## src/rtl/alu_xor_arbiter.sv

```systemverilog
// ============================================================================
// Module   : alu_xor_arbiter
// Brief    : Round-robin arbiter that feeds NREQ requesters into one shared
//            XOR unit, with a single-entry result register.
// Revision : 1.0 - initial release
// ============================================================================
`default_nettype none

module alu_xor_arbiter #(
    parameter int WIDTH = 32,
    parameter int NREQ  = 4,
    parameter int IDW   = 2
) (
    input  logic                  clk,
    input  logic                  rst_n,
    input  logic [NREQ-1:0]       req_valid,
    output logic [NREQ-1:0]       req_ready,
    input  logic [NREQ*WIDTH-1:0] req_a,
    input  logic [NREQ*WIDTH-1:0] req_b,
    output logic                  rsp_valid,
    input  logic                  rsp_ready,
    output logic [WIDTH-1:0]      rsp_data,
    output logic [IDW-1:0]        rsp_id
);

    localparam logic [0:0] c_IDLE = 1'b0;
    localparam logic [0:0] c_HOLD = 1'b1;

    logic [0:0]       r_state;
    logic [IDW-1:0]   r_ptr;
    logic [WIDTH-1:0] r_data;
    logic [IDW-1:0]   r_id;

    logic             w_slot;
    logic             w_found;
    logic [IDW-1:0]   w_win;
    logic [NREQ-1:0]  w_ready;
    logic             w_fire;
    logic [WIDTH-1:0] w_xor;
    logic [IDW-1:0]   w_ptr_next;

    // rst_n is folded in so req_ready stays low for the whole reset window.
    assign w_slot = rst_n && ((r_state == c_IDLE) || rsp_ready);

    // Search starts at the pointer and wraps modulo NREQ.
    always_comb begin
        w_found = 1'b0;
        w_win   = '0;
        for (int k = 0; k < NREQ; k++) begin
            int idx;
            idx = int'(r_ptr) + k;
            if (idx >= NREQ) idx = idx - NREQ;
            if (!w_found && req_valid[idx]) begin
                w_found = 1'b1;
                w_win   = IDW'(idx);
            end
        end
    end

    always_comb begin
        w_ready = '0;
        if (w_slot && w_found) w_ready[w_win] = 1'b1;
    end

    assign w_fire     = w_slot && w_found;
    assign w_xor      = req_a[w_win*WIDTH +: WIDTH] ^ req_b[w_win*WIDTH +: WIDTH];
    assign w_ptr_next = (int'(w_win) == NREQ - 1) ? '0 : w_win + 1'b1;

    always_ff @(posedge clk or negedge rst_n) begin
        if (!rst_n) begin
            r_state <= c_IDLE;
            r_ptr   <= '0;
            r_data  <= '0;
            r_id    <= '0;
        end else if (w_fire) begin
            r_state <= c_HOLD;
            r_ptr   <= w_ptr_next;
            r_data  <= w_xor;
            r_id    <= w_win;
        end else if ((r_state == c_HOLD) && rsp_ready) begin
            r_state <= c_IDLE;
        end
    end

    assign req_ready = w_ready;
    assign rsp_valid = (r_state == c_HOLD);
    assign rsp_data  = r_data;
    assign rsp_id    = r_id;

endmodule

`default_nettype wire

```

## config.mk

```make
export PLATFORM = asap7
export DESIGN_NAME = alu_xor_arbiter
export DESIGN_NICKNAME = d
export VERILOG_FILES = /design/src/rtl/alu_xor_arbiter.sv
export SDC_FILE = /design/constraint.sdc
export NUM_CORES = 1
export LEC_CHECK = 0
export ABC_AREA = 1
export BUFFER_PORTS_ARGS = -buffer_cell BUFx2_ASAP7_75t_R
export CORE_MARGIN = 2
export CORE_UTILIZATION = 44
export CORNER = BC
export DETAILED_ROUTE_END_ITERATION = 10
export GPL_TIMING_DRIVEN = 0
export PLACE_DENSITY_LB_ADDON = 0.08
export SLEW_MARGIN = 30
export SYNTH_ARGS = -nofsm -noshare
export SYNTH_HDL_FRONTEND = slang
export SYNTH_SLANG_ARGS = --single-unit
```

## constraint.sdc

```tcl
# times in ps, capacitances in fF
create_clock -name clk -period 268 [get_ports clk]
set_input_delay 53.6 -clock clk [delete_from_list [all_inputs] [get_ports clk]]
set_output_delay 53.6 -clock clk [all_outputs]
set_load 5 [all_outputs]
```

Word level (Yosys, flattened, before mapping)
Cells that the tools add are included.
Storage, ports and cells
  memory bits (read-only): 0
  register bits: 37
  word-level logic and storage cells: 69
  output and inout port bits: 39
  input bits: 263
  memories: 0
  latch bits: 0
  RAM bits: 0
Operators by class
  $mul: 0
  bitwise operators: 2
  magnitude comparators: 10
  equality and inequality tests: 1
  reductions and logical operators: 12
  shift operators: 2
  multiplexer cells: 30
  divide/modulo/power cells: 0
  add/sub/neg operators: 8
Operators by type and width (count)
  variable part select 128 x 8 -> 32 bit: 2
  less-than comparator 32 x 4 -> 1 bit, second input constant: 4
  two-way mux 32 bit: 4
  bitwise XOR 32 bit: 1
  two-way mux 1 bit: 15
  subtractor 3 x 3 -> 4 bit, second input constant: 3
  two-way mux 2 bit: 5
  >= comparator 3 bit, second input constant: 3
  binary-select mux 1 bit (select 2 bit): 4
  logical AND 1 bit: 7
  adder 2 x 2 -> 3 bit, second input constant: 2
  two-way mux 4 bit: 1
  subtractor 2 x 3 -> 4 bit, second input constant: 1
  adder 2 x 1 -> 3 bit, second input constant: 1
  >= comparator 2 x 3 -> 1 bit, second input constant: 1
  zero test 1 bit: 3
  less-than comparator 2 x 3 -> 1 bit, second input constant: 1
  adder 2 x 1 -> 2 bit, second input constant: 1
  demux 1 bit (select 2 bit): 1
  == test 2 x 1 -> 1 bit, second input constant: 1
  >= comparator 2 x 1 -> 1 bit, second input constant: 1
  nonzero test 2 bit: 1
  logical OR 1 bit: 1
  inverter 1 bit: 1

Longest topological paths before layout
Gate-level depths: netlist (run 1).
  word-level depth: 20
  mapped depth: 14

Least setup slack after synthesis (run 1)
Ideal clock, no wire load.
  kind: register to output
  from: register r_ptr[0]
  to: output req_ready[0]
  arrival: 261.3 ps
  slack: -46.9 ps
  stages on the path, launching flop included: 14
  cell sequence: DFFASRHQNx1 -> INVx2 -> NAND2x1 -> NAND2x1 -> NOR2x1 -> NAND2x1 -> NOR2x1 -> AND2x2 -> INVx1 -> OAI21x1 -> BUFx6f -> INVx6 -> BUFx12f -> AND3x1
On the way
  longest elaborated chain between the ends: 20
  elaborated cells on any way between the ends: 48
RTL lines
  from (decl): line 30  | logic [IDW-1:0] r_ptr;
  from (signal assigned): line 77  | r_ptr <= w_ptr_next;
  parallel branches: the longest is 19 deep, another holds subtractor 3 x 3 -> 4 bit
  two-way mux 4 bit *: line 62  | if (w_slot && w_found) w_ready[w_win] = 1'b1;
  to (decl): line 17  | output logic [NREQ-1:0] req_ready,
Mark *: on every way between the ends. The select of a mux whose other input is x is not followed.

Worst setup path in the final report (run 1)
Same ends and word-level chain as after synthesis.

==> run metrics, run 1 <==
relative slew slack between 50% and 60%; die width around 17 microns; WL final around 2.3 mm; via/cell ratio around 6.1; Final Hold Fails 0; vias in the first global route around 6500; wire per inst ~2.1 microns; Core Area ~170 sq um; top cells by area, synth XOR2x2, DFFASRHQNx1, OAI21x1; Fmax achieved 2920 MHz; Clk pwr share 4.3%; critical path required time 214 ps; Cells after Synth 604; Slew Viols, Final 0; Vias about 6500; Die Footprint approximately 290 sq um; gr usage total roughly a tenth; CP Class reg -> out; Cell Area, Synth ~76 sq um; Synth Warn # 1; Pint 2.01 mW; Sequential Power Share about a tenth; Clock Tree Root BUFx4; Synth Flop Type DFFASRHQNx1; CP Capture Type primary output; status finished, violations left; Finish-stage setup viols 37; Leakage between 60 and 70 nW; Yosys top cell area share 20.4%; GRT Residual Overflow 0; hpwl dp about 2 mm; fillers ~1000; CTS tree built; Max clock buf depth 2; Max IR drop VDD between 10000 and 15000 uV; largest net degree at the start of global routing 39; global-route wire length before repair approximately 3.5 mm; Initial DRC Count around 100; Worst Reg-to-Reg Cells 15; post-route clock period utilization 128%; Comb power frac a little under nine tenths; sw frac 51.4%; CP dominant cell by count BUFx6f; power consumption between 4 and 5 mW; Synth area leader XOR2x2; RSZ-0062 raised after global routing yes; ANT cells 0; M2 Routed Length 763 microns; CP cell instances BUFx6f -> XOR2x2 -> OAI21x1 -> NAND2x2 -> NOR2x1 -> AND2x2 -> INVx2 -> OAI21x1 -> BUFx6f -> INVx8 -> BUFx12f -> AND3x4 -> BUFx6f; PwrDens ~38000 nW/um^2; worst clock skew approximately 2.6 ps; DR WL M3 roughly 920 microns; H-tree depth 2; Critical Path Slowest Stage Cell DFFASRHQNx1; Critical Path Stages 13; worst path bufs/invs 6; delay-heaviest family, CP buffers and inverters; Max Cap Viol 0; total I/O pin count between 300 and 400; Tmin final around 340 ps; Avg Synthesized Cell Area ~0.13 sq um; M4 routed WL 338 microns; insertion delay to the later sink of the worst-skew pair between 40 and 50 ps; TNS Setup -611 ps; failing checks negative setup slack; post-route ant nets 0; CP Data Arrival Time 289 ps; Multi-input gate area around 57 sq um; PnR worst setup slack -74.5 ps; delay of the slowest critical-path stage 54 ps; Worst Max-Slew Pin Slew 152 ps; share of layout cells above drive strength 1 ~57%; Port Buf Inserts roughly 300; DRC violation count after routing 0; total iterations of the first detailed-routing run 2; nets between 1000 and 1500; routability congestion estimate roughly 0.56; nature of the critical path startpoint flop; Distinct cells, synth 26; row cnt 48; clk sinks 37; Initial Util around 45%; register bit total from synthesis 37; Crit Path Max Fanout 7; post-synthesis sequential area ratio a little under a fifth; max layer used M5; Syn-to-layout area delta 42.3%; Hold Crit Class in -> async; CTS clk-pin slew, worst paths around 18 ps; P_sw 2.13 mW; FF/Latch Area between 10 and 15 sq um; Die Span Y around 17 microns; FFs w/ async S/R, synth 100%; CTS Buf Count 5
[power groups by stage]
| stage | Sequential, mW | Combinational [mW] | Clock, mW |
|---|---|---|---|
| after floorplan | 0.421 | 2.59 | 0 |
| after global placement | 0.424 | 3.08 | 0 |
| after detailed placement | 0.425 | 3.08 | 0 |
| after CTS | 0.417 | 3.42 | 0.176 |
| after global routing | 0.422 | 3.70 | 0.183 |
| final | 0.417 | 3.54 | 0.176 |
[synthesized netlist by cell type, types with 2 or more instances]
cell,count
BUFx12f,3
OA21x2,2
DFFASRHQNx1,37
AOI21x1,69
XNOR2x2,33
BUFx6f,3
BUFx3,6
XOR2x2,97
NAND2x1,77
AO21x1,4
NOR2x1,82
AND2x2,38
AND3x1,3
BUFx2,19
INVx1,46
OAI21x1,73
NOR3x1,2
INVx2,2
[through the flow]
step | area [sq um] | setup slack, ps | util [%] | hold slack, ps | instances
2_1_floorplan | 77.9 | -33.3 | - | 36.7 | 640
3_3_place_gp | 103 | -70.7 | 60.6 | 47.1 | 1037
3_5_place_dp | 103 | -70.2 | 60.6 | 47.5 | 1037
4_1_cts | 107 | -77.7 | 63.0 | 25.6 | 1064
5_1_grt | 108 | -84.9 | 63.9 | 24.9 | 1072
6_report | 108 | -74.5 | 63.9 | 25.4 | 1072
[path summary, 6_finish.rpt]
path                                    from  slack, ps           end
worst max register to register      r_ptr[0]        -12  rsp_data[23]
min in group clk                   rsp_ready         26     rsp_valid
worst min-delay path                   rst_n         25      r_ptr[0]
max in group asynchronous              rst_n        204   rsp_data[6]
worst max-delay path                r_ptr[0]        -74  req_ready[0]
worst min register to register  rsp_data[11]         48  rsp_data[11]
[layout by cell type (no fill, tap or decap)]
cell type    count
AND2x2          37
AND2x4           1
AND3x1           2
AND3x4           1
AO21x1           4
AOI21x1         69
AOI22x1          1
BUFx12           2
BUFx12f          9
BUFx2          305
BUFx3           33
BUFx4            5
BUFx4f           1
BUFx6f          13
DFFASRHQNx1     37
INVx1           44
INVx2            2
INVx3            2
INVx8            1
NAND2x1         75
NAND2x2          3
NAND3x1          1
NOR2x1          78
NOR2x2           5
NOR3x1           2
OA21x2           2
OAI21x1         73
OAI22x1          1
TIEHIx1         37
XNOR2x2         33
XOR2x2          97
[what timing repair did]
item	CTS	global route
hold endpoints to repair	0	0
gates resized for setup	46	13
pin swaps	7	7
setup buffers	17	8
setup endpoints to repair	39	36
hold buffers	0	0
cloned	2	0
[kinds of logic after synthesis]
kind of cell,count (synthesis),share of synthesized area (%)
compound gates,150,22.9
flops,37,18.4
simple gates,205,24.0
buf+inv,81,7.22
xor+xnor,130,27.4
other cells,1,0.0575
[final cells by class]
type                       count  area share (%)
tie                           37            1.49
sequential                    37            13.0
buffer                        32            3.81
multi-input combinational    485            52.7
tap                           96            2.58
inverter                      49            2.15
clock buffer                   8           0.969
timing repair buffer         328            23.4
[state kept, by name (all words and copies together), names as in the netlist]
| signal | cells |
|---|---|
| rsp_data | 32 |
| r_ptr | 2 |
| rsp_id | 2 |
| rsp_valid | 1 |
[routing by layer]
layer	vias up	global-route usage (%)
M1	2592	-
M2	3264	17.7
M3	469	16.0
M4	206	6.52
M5	0	6.72
M6	0	0
M7	-	0
No activity file was read; power rests on OpenSTA's default activity.
==> run 2, diff against run 1 <==
- CTS_BUF_LIST: default -> BUFx16f_ASAP7_75t_R
==> run metrics, run 2 (synthesis gave the netlist of run 1 again) <==
WL final ~2.3 mm; delay of the slowest critical-path stage between 50 and 60 ps; total iterations of the first detailed-routing run 2; DRC violation count after routing 0; Post-Layout Inst Area 108 sq um; Reg2Reg Setup Slack -12 ps; gr usage total under 10%; die width 17.2 microns; max reg flops 32; clk sinks 37; DR WL M3 914 microns; placed cell area a little over 100 sq um; Syn-to-layout area delta 42.4%; share of layout cells above drive strength 1 a little under three fifths; CTS Buf Count 5; routability congestion estimate 0.559; pre-CTS setup slack -70.2 ps; post-route clock period utilization 123%; Max clock buf depth 2; PwrDens between 30000 and 40000 nW/um^2; power consumption 4.10 mW; H-tree depth 2; Slew Viols, Final 0; Fmax achieved a little over 3000 MHz; critical path required time 214 ps; Worst Max-Slew Pin Slew around 140 ps; CP Data Arrival Time 276 ps; total I/O pin count slightly above 300; Vias roughly 6500; status finished, violations left; ANT cells 0; vias in the first global route around 6500; global-route wire length before repair approximately 3.5 mm; Max Cap Viol 0; relative slew slack between 50% and 60%; PnR worst setup slack -61.3 ps; RSZ-0062 raised after global routing yes; M4 routed WL 343 microns; Initial DRC Count between 70 and 80; Critical Path Slowest Stage Cell DFFASRHQNx1; failing checks negative setup slack; Clock Tree Root BUFx16f; most frequent cells in the layout BUFx2, XOR2x2, NOR2x1; TNS Setup -499 ps; delay-heaviest family, CP buffers and inverters; row cnt 48; Hold Crit Class in -> reg; CTS clk-pin slew, worst paths 8 ps; worst path bufs/invs 5; nature of the critical path startpoint flop; via/cell ratio between 6 and 7; CTS tree built; CP dominant cell by count BUFx6f; largest net degree at the start of global routing 39; worst clock skew 1.05 ps; Max IR drop VDD about 12000 uV; nets around 1200; GRT Residual Overflow 0; CP Capture Type primary output; insertion delay to the later sink of the worst-skew pair approximately 31 ps; post-route ant nets 0; wire per inst around 2.1 microns; Tmin final around 330 ps; most common cell after layout, fill and taps aside BUFx2; Finish-stage setup viols 33; Port Buf Inserts roughly 300; CP cell instances BUFx6f -> XOR2x2 -> OAI21x1 -> NAND2x2 -> NOR2x1 -> BUFx3 -> OAI21x1 -> BUFx6f -> BUFx6f -> AND3x4 -> BUFx6f; hpwl dp 1.95 mm; Core Area between 150 and 200 sq um; Leakage about 70 nW; hold_buf cts 0; CP Class reg -> out; Die Footprint around 290 sq um; Initial Util about 45%; Final Hold Fails 0; Crit Path Max Fanout 10; M2 Routed Length about 740 microns; Die Span Y 17.2 microns
## run 2: cell count changes in the layout (fill, tap and decap cells not counted), sizes merged
cell	previous run	this run
INV	49	52
BUF	368	363
## run 2: worst paths after layout
check	start	to	cells after the start
min in group asynchronous	rst_n	rsp_valid	1
worst min register to register	rsp_data[11]	rsp_data[11]	3
worst min-delay path	rsp_ready	rsp_valid	3
worst max register to register	r_ptr[0]	rsp_data[18]	14
max in group asynchronous	rst_n	rsp_data[25]	1
worst max-delay path	r_ptr[0]	req_ready[0]	11
## run 2: power by group
group          leakage (nW)  total (mW)  switching (mW)  internal (mW)
combinational          63.1        3.42            1.99           1.43
sequential             4.46       0.420          0.0358          0.384
clock                  1.71       0.265          0.0927          0.173
total                  69.3        4.10            2.12           1.99
## run 2: cell type report
cell class | instances | area [sq um]
Tap cell | 96 | 2.80
Sequential cell | 37 | 14.0
Inverter | 49 | 2.33
Tie cell | 37 | 1.62
Clock buffer | 5 | 1.60
Fill cell | 1041 | 61.0
Multi-Input combinational cell | 485 | 57.2
Buffer | 32 | 4.07
Timing Repair Buffer | 326 | 24.5
Clock inverter | 3 | 0.160
## run 2: worst reg2reg max path, stage by stage, from the launching register on
cell and delay, ps:
DFFASRHQNx1 52, BUFx6f 22, XOR2x2 31, OAI21x1 15
NAND2x2 12, NOR2x1 10, BUFx3 15, OAI21x1 14
BUFx3 17, BUFx6f 16, BUFx6f 21, NAND2x1 12
NAND2x1 11, AOI21x1 9, AOI21x1 11
## run 2: metal layers
layer  vias to the layer above  share of wire [%]  track usage [%]
M3                         454                 40             16.0
M7                           -                  0                0
M6                           0                  0                0
M2                        3243                 33             17.5
M1                        2588                  -                -
M4                         208                 15             6.47
M5                           0                 12             6.76
## run 2: what timing repair did
item,in CTS,in global routing
setup endpoints to repair,39,37
pin swaps,7,6
endpoints found under the hold margin,0,0
resized for setup,22,30
setup buffers,16,8
gates cloned,0,1
## run 2: metrics by stage
stage | hold slack (ps) | utilization (%) | cells
3_3_place_gp | 47.1 | 60.6 | 1037
3_5_place_dp | 47.5 | 60.6 | 1037
2_1_floorplan | 36.7 | - | 640
4_1_cts | 38.1 | 62.9 | 1061
6_report | 40.3 | 64.0 | 1070
5_1_grt | 39.5 | 64.0 | 1070
==> run 3, diff against run 2 <==
- BUFFER_PORTS_ARGS: -buffer_cell BUFx2_ASAP7_75t_R -> -buffer_cell BUFx4_ASAP7_75t_R
==> run metrics, run 3 (synthesis gave the netlist of run 1 again) <==
Port Buf Inserts 301; largest net degree at the start of global routing 39; M2 Routed Length approximately 760 microns; Fmax achieved 3010 MHz; Slew Viols, Final 0; pre-CTS setup slack -71.7 ps; CP Class reg -> out; Post-Layout Inst Area 119 sq um; routability congestion estimate 0.574; Worst Reg-to-Reg Cells 15; CTS Buf Count 5; failing checks negative setup slack; CP dominant cell by count BUFx6f; Syn-to-layout area delta 55.8%; Finish-stage setup viols 37; Crit Path Max Fanout 10; worst clock skew between 1 and 1.5 ps; nets roughly 1200; RSZ-0062 raised after global routing yes; Max IR drop VDD between 10000 and 15000 uV; via/cell ratio around 6; placed cell area between 100 and 150 sq um; PwrDens 37200 nW/um^2; WL final ~2.4 mm; Leakage around 81 nW; Initial DRC Count 66; M4 routed WL 321 microns; Max Cap Viol 0; most frequent cells in the layout BUFx4, XOR2x2, NOR2x1; delay of the slowest critical-path stage 54 ps; power consumption approximately 4.4 mW; hpwl dp about 2.1 mm; share of layout cells above drive strength 1 56.9%; nature of the critical path startpoint flop; vias in the first global route 6847; critical path required time ~210 ps; Max clock buf depth 2; CTS clk-pin slew, worst paths 8 ps; clk sinks 37; Hold WS around 26 ps; most common cell after layout, fill and taps aside BUFx4; placed insts between 1000 and 1500; insertion delay to the later sink of the worst-skew pair 32 ps; relative slew slack between 60% and 70%; DR WL M3 just over 1 mm; CTS tree built; hold_buf cts 0; Die Footprint 294 sq um; post-route ant nets 0; Critical Path Slowest Stage Cell DFFASRHQNx1; Initial Util 44.9%; Finished Layout Cells about 1100; CP Capture Type primary output; wire per inst between 2 and 2.5 microns; Tmin final ~330 ps; row cnt 48; Vias between 6000 and 7000; delay-heaviest family, CP buffers and inverters; Clock Tree Root BUFx16f; ANT cells 0; Hold Crit Class in -> async; H-tree depth 2; CP Data Arrival Time roughly 280 ps; global-route wire length before repair between 3 and 4 mm; Final Hold Fails 0; total iterations of the first detailed-routing run 4; Core Area about 170 sq um; DRC violation count after routing 0; status finished, violations left; die width around 17 microns; Worst Max-Slew Pin Slew about 120 ps; gr usage total between 9 and 10%; total I/O pin count 302; PnR worst setup slack -63.7 ps; max reg flops 32; GRT Residual Overflow 0; worst path bufs/invs 5; Die Span Y about 17 microns; Critical Path Stages 11; CP cell instances BUFx6f -> BUFx3 -> NOR2x1 -> NOR2x1 -> NAND2x1 -> OA21x2 -> AND2x2 -> BUFx6f -> BUFx12f -> AND3x4 -> BUFx6f; post-route clock period utilization 124%
-- run 3: layout make-up --
cell class                 count  area (sq um)
multi-input combinational    485          57.2
fill                         945          50.8
timing repair buffer         334          34.6
sequential                    37          14.0
buffer                        32          4.18
tap                           96          2.80
inverter                      49          2.33
tie                           37          1.62
clock buffer                   5          1.60
clock inverter                 3         0.160
-- run 3: metal layers --
layer | up-vias | share of wire (%) | track usage, %
M7 | - | 0 | 0
M5 | 0 | 12 | 7.10
M4 | 228 | 13 | 6.43
M2 | 3196 | 32 | 17.0
M1 | 2604 | - | -
M3 | 460 | 43 | 18.1
M6 | 0 | 0 | 0
-- run 3: per-stage QoR --
step	TNS, ps	utilization (%)
after detailed placement	-596	65.8
after global routing	-994	70.0
final	-590	70.0
after CTS	-332	69.2
after floorplan	-102	-
after global placement	-515	65.8
-- run 3: repair_timing --
action | in CTS | in global routing
gates cloned | 3 | 0
hold endpoints to repair | 0 | 0
setup endpoints to repair | 39 | 37
resized for setup | 50 | 12
pin swaps | 9 | 12
setup buffers | 22 | 9
-- run 3: worst paths after layout --
| kind | startpoint | endpoint | slack, ps |
|---|---|---|---|
| setup / recovery | r_ptr[0] | req_ready[0] | -64 |
| hold / removal | rst_n | r_ptr[0] | 26 |
| setup reg to reg | r_ptr[0] | rsp_data[23] | -14 |
| hold reg to reg | rsp_data[10] | rsp_data[10] | 48 |
| max in group asynchronous | rst_n | rsp_data[13] | 203 |
| min in group clk | rsp_ready | rsp_valid | 45 |
-- run 3: power breakdown --
part | internal, mW | switching (mW)
sequential | 0.384 | 0.0361
combinational | 1.69 | 2.03
clock | 0.173 | 0.0929
total | 2.25 | 2.16
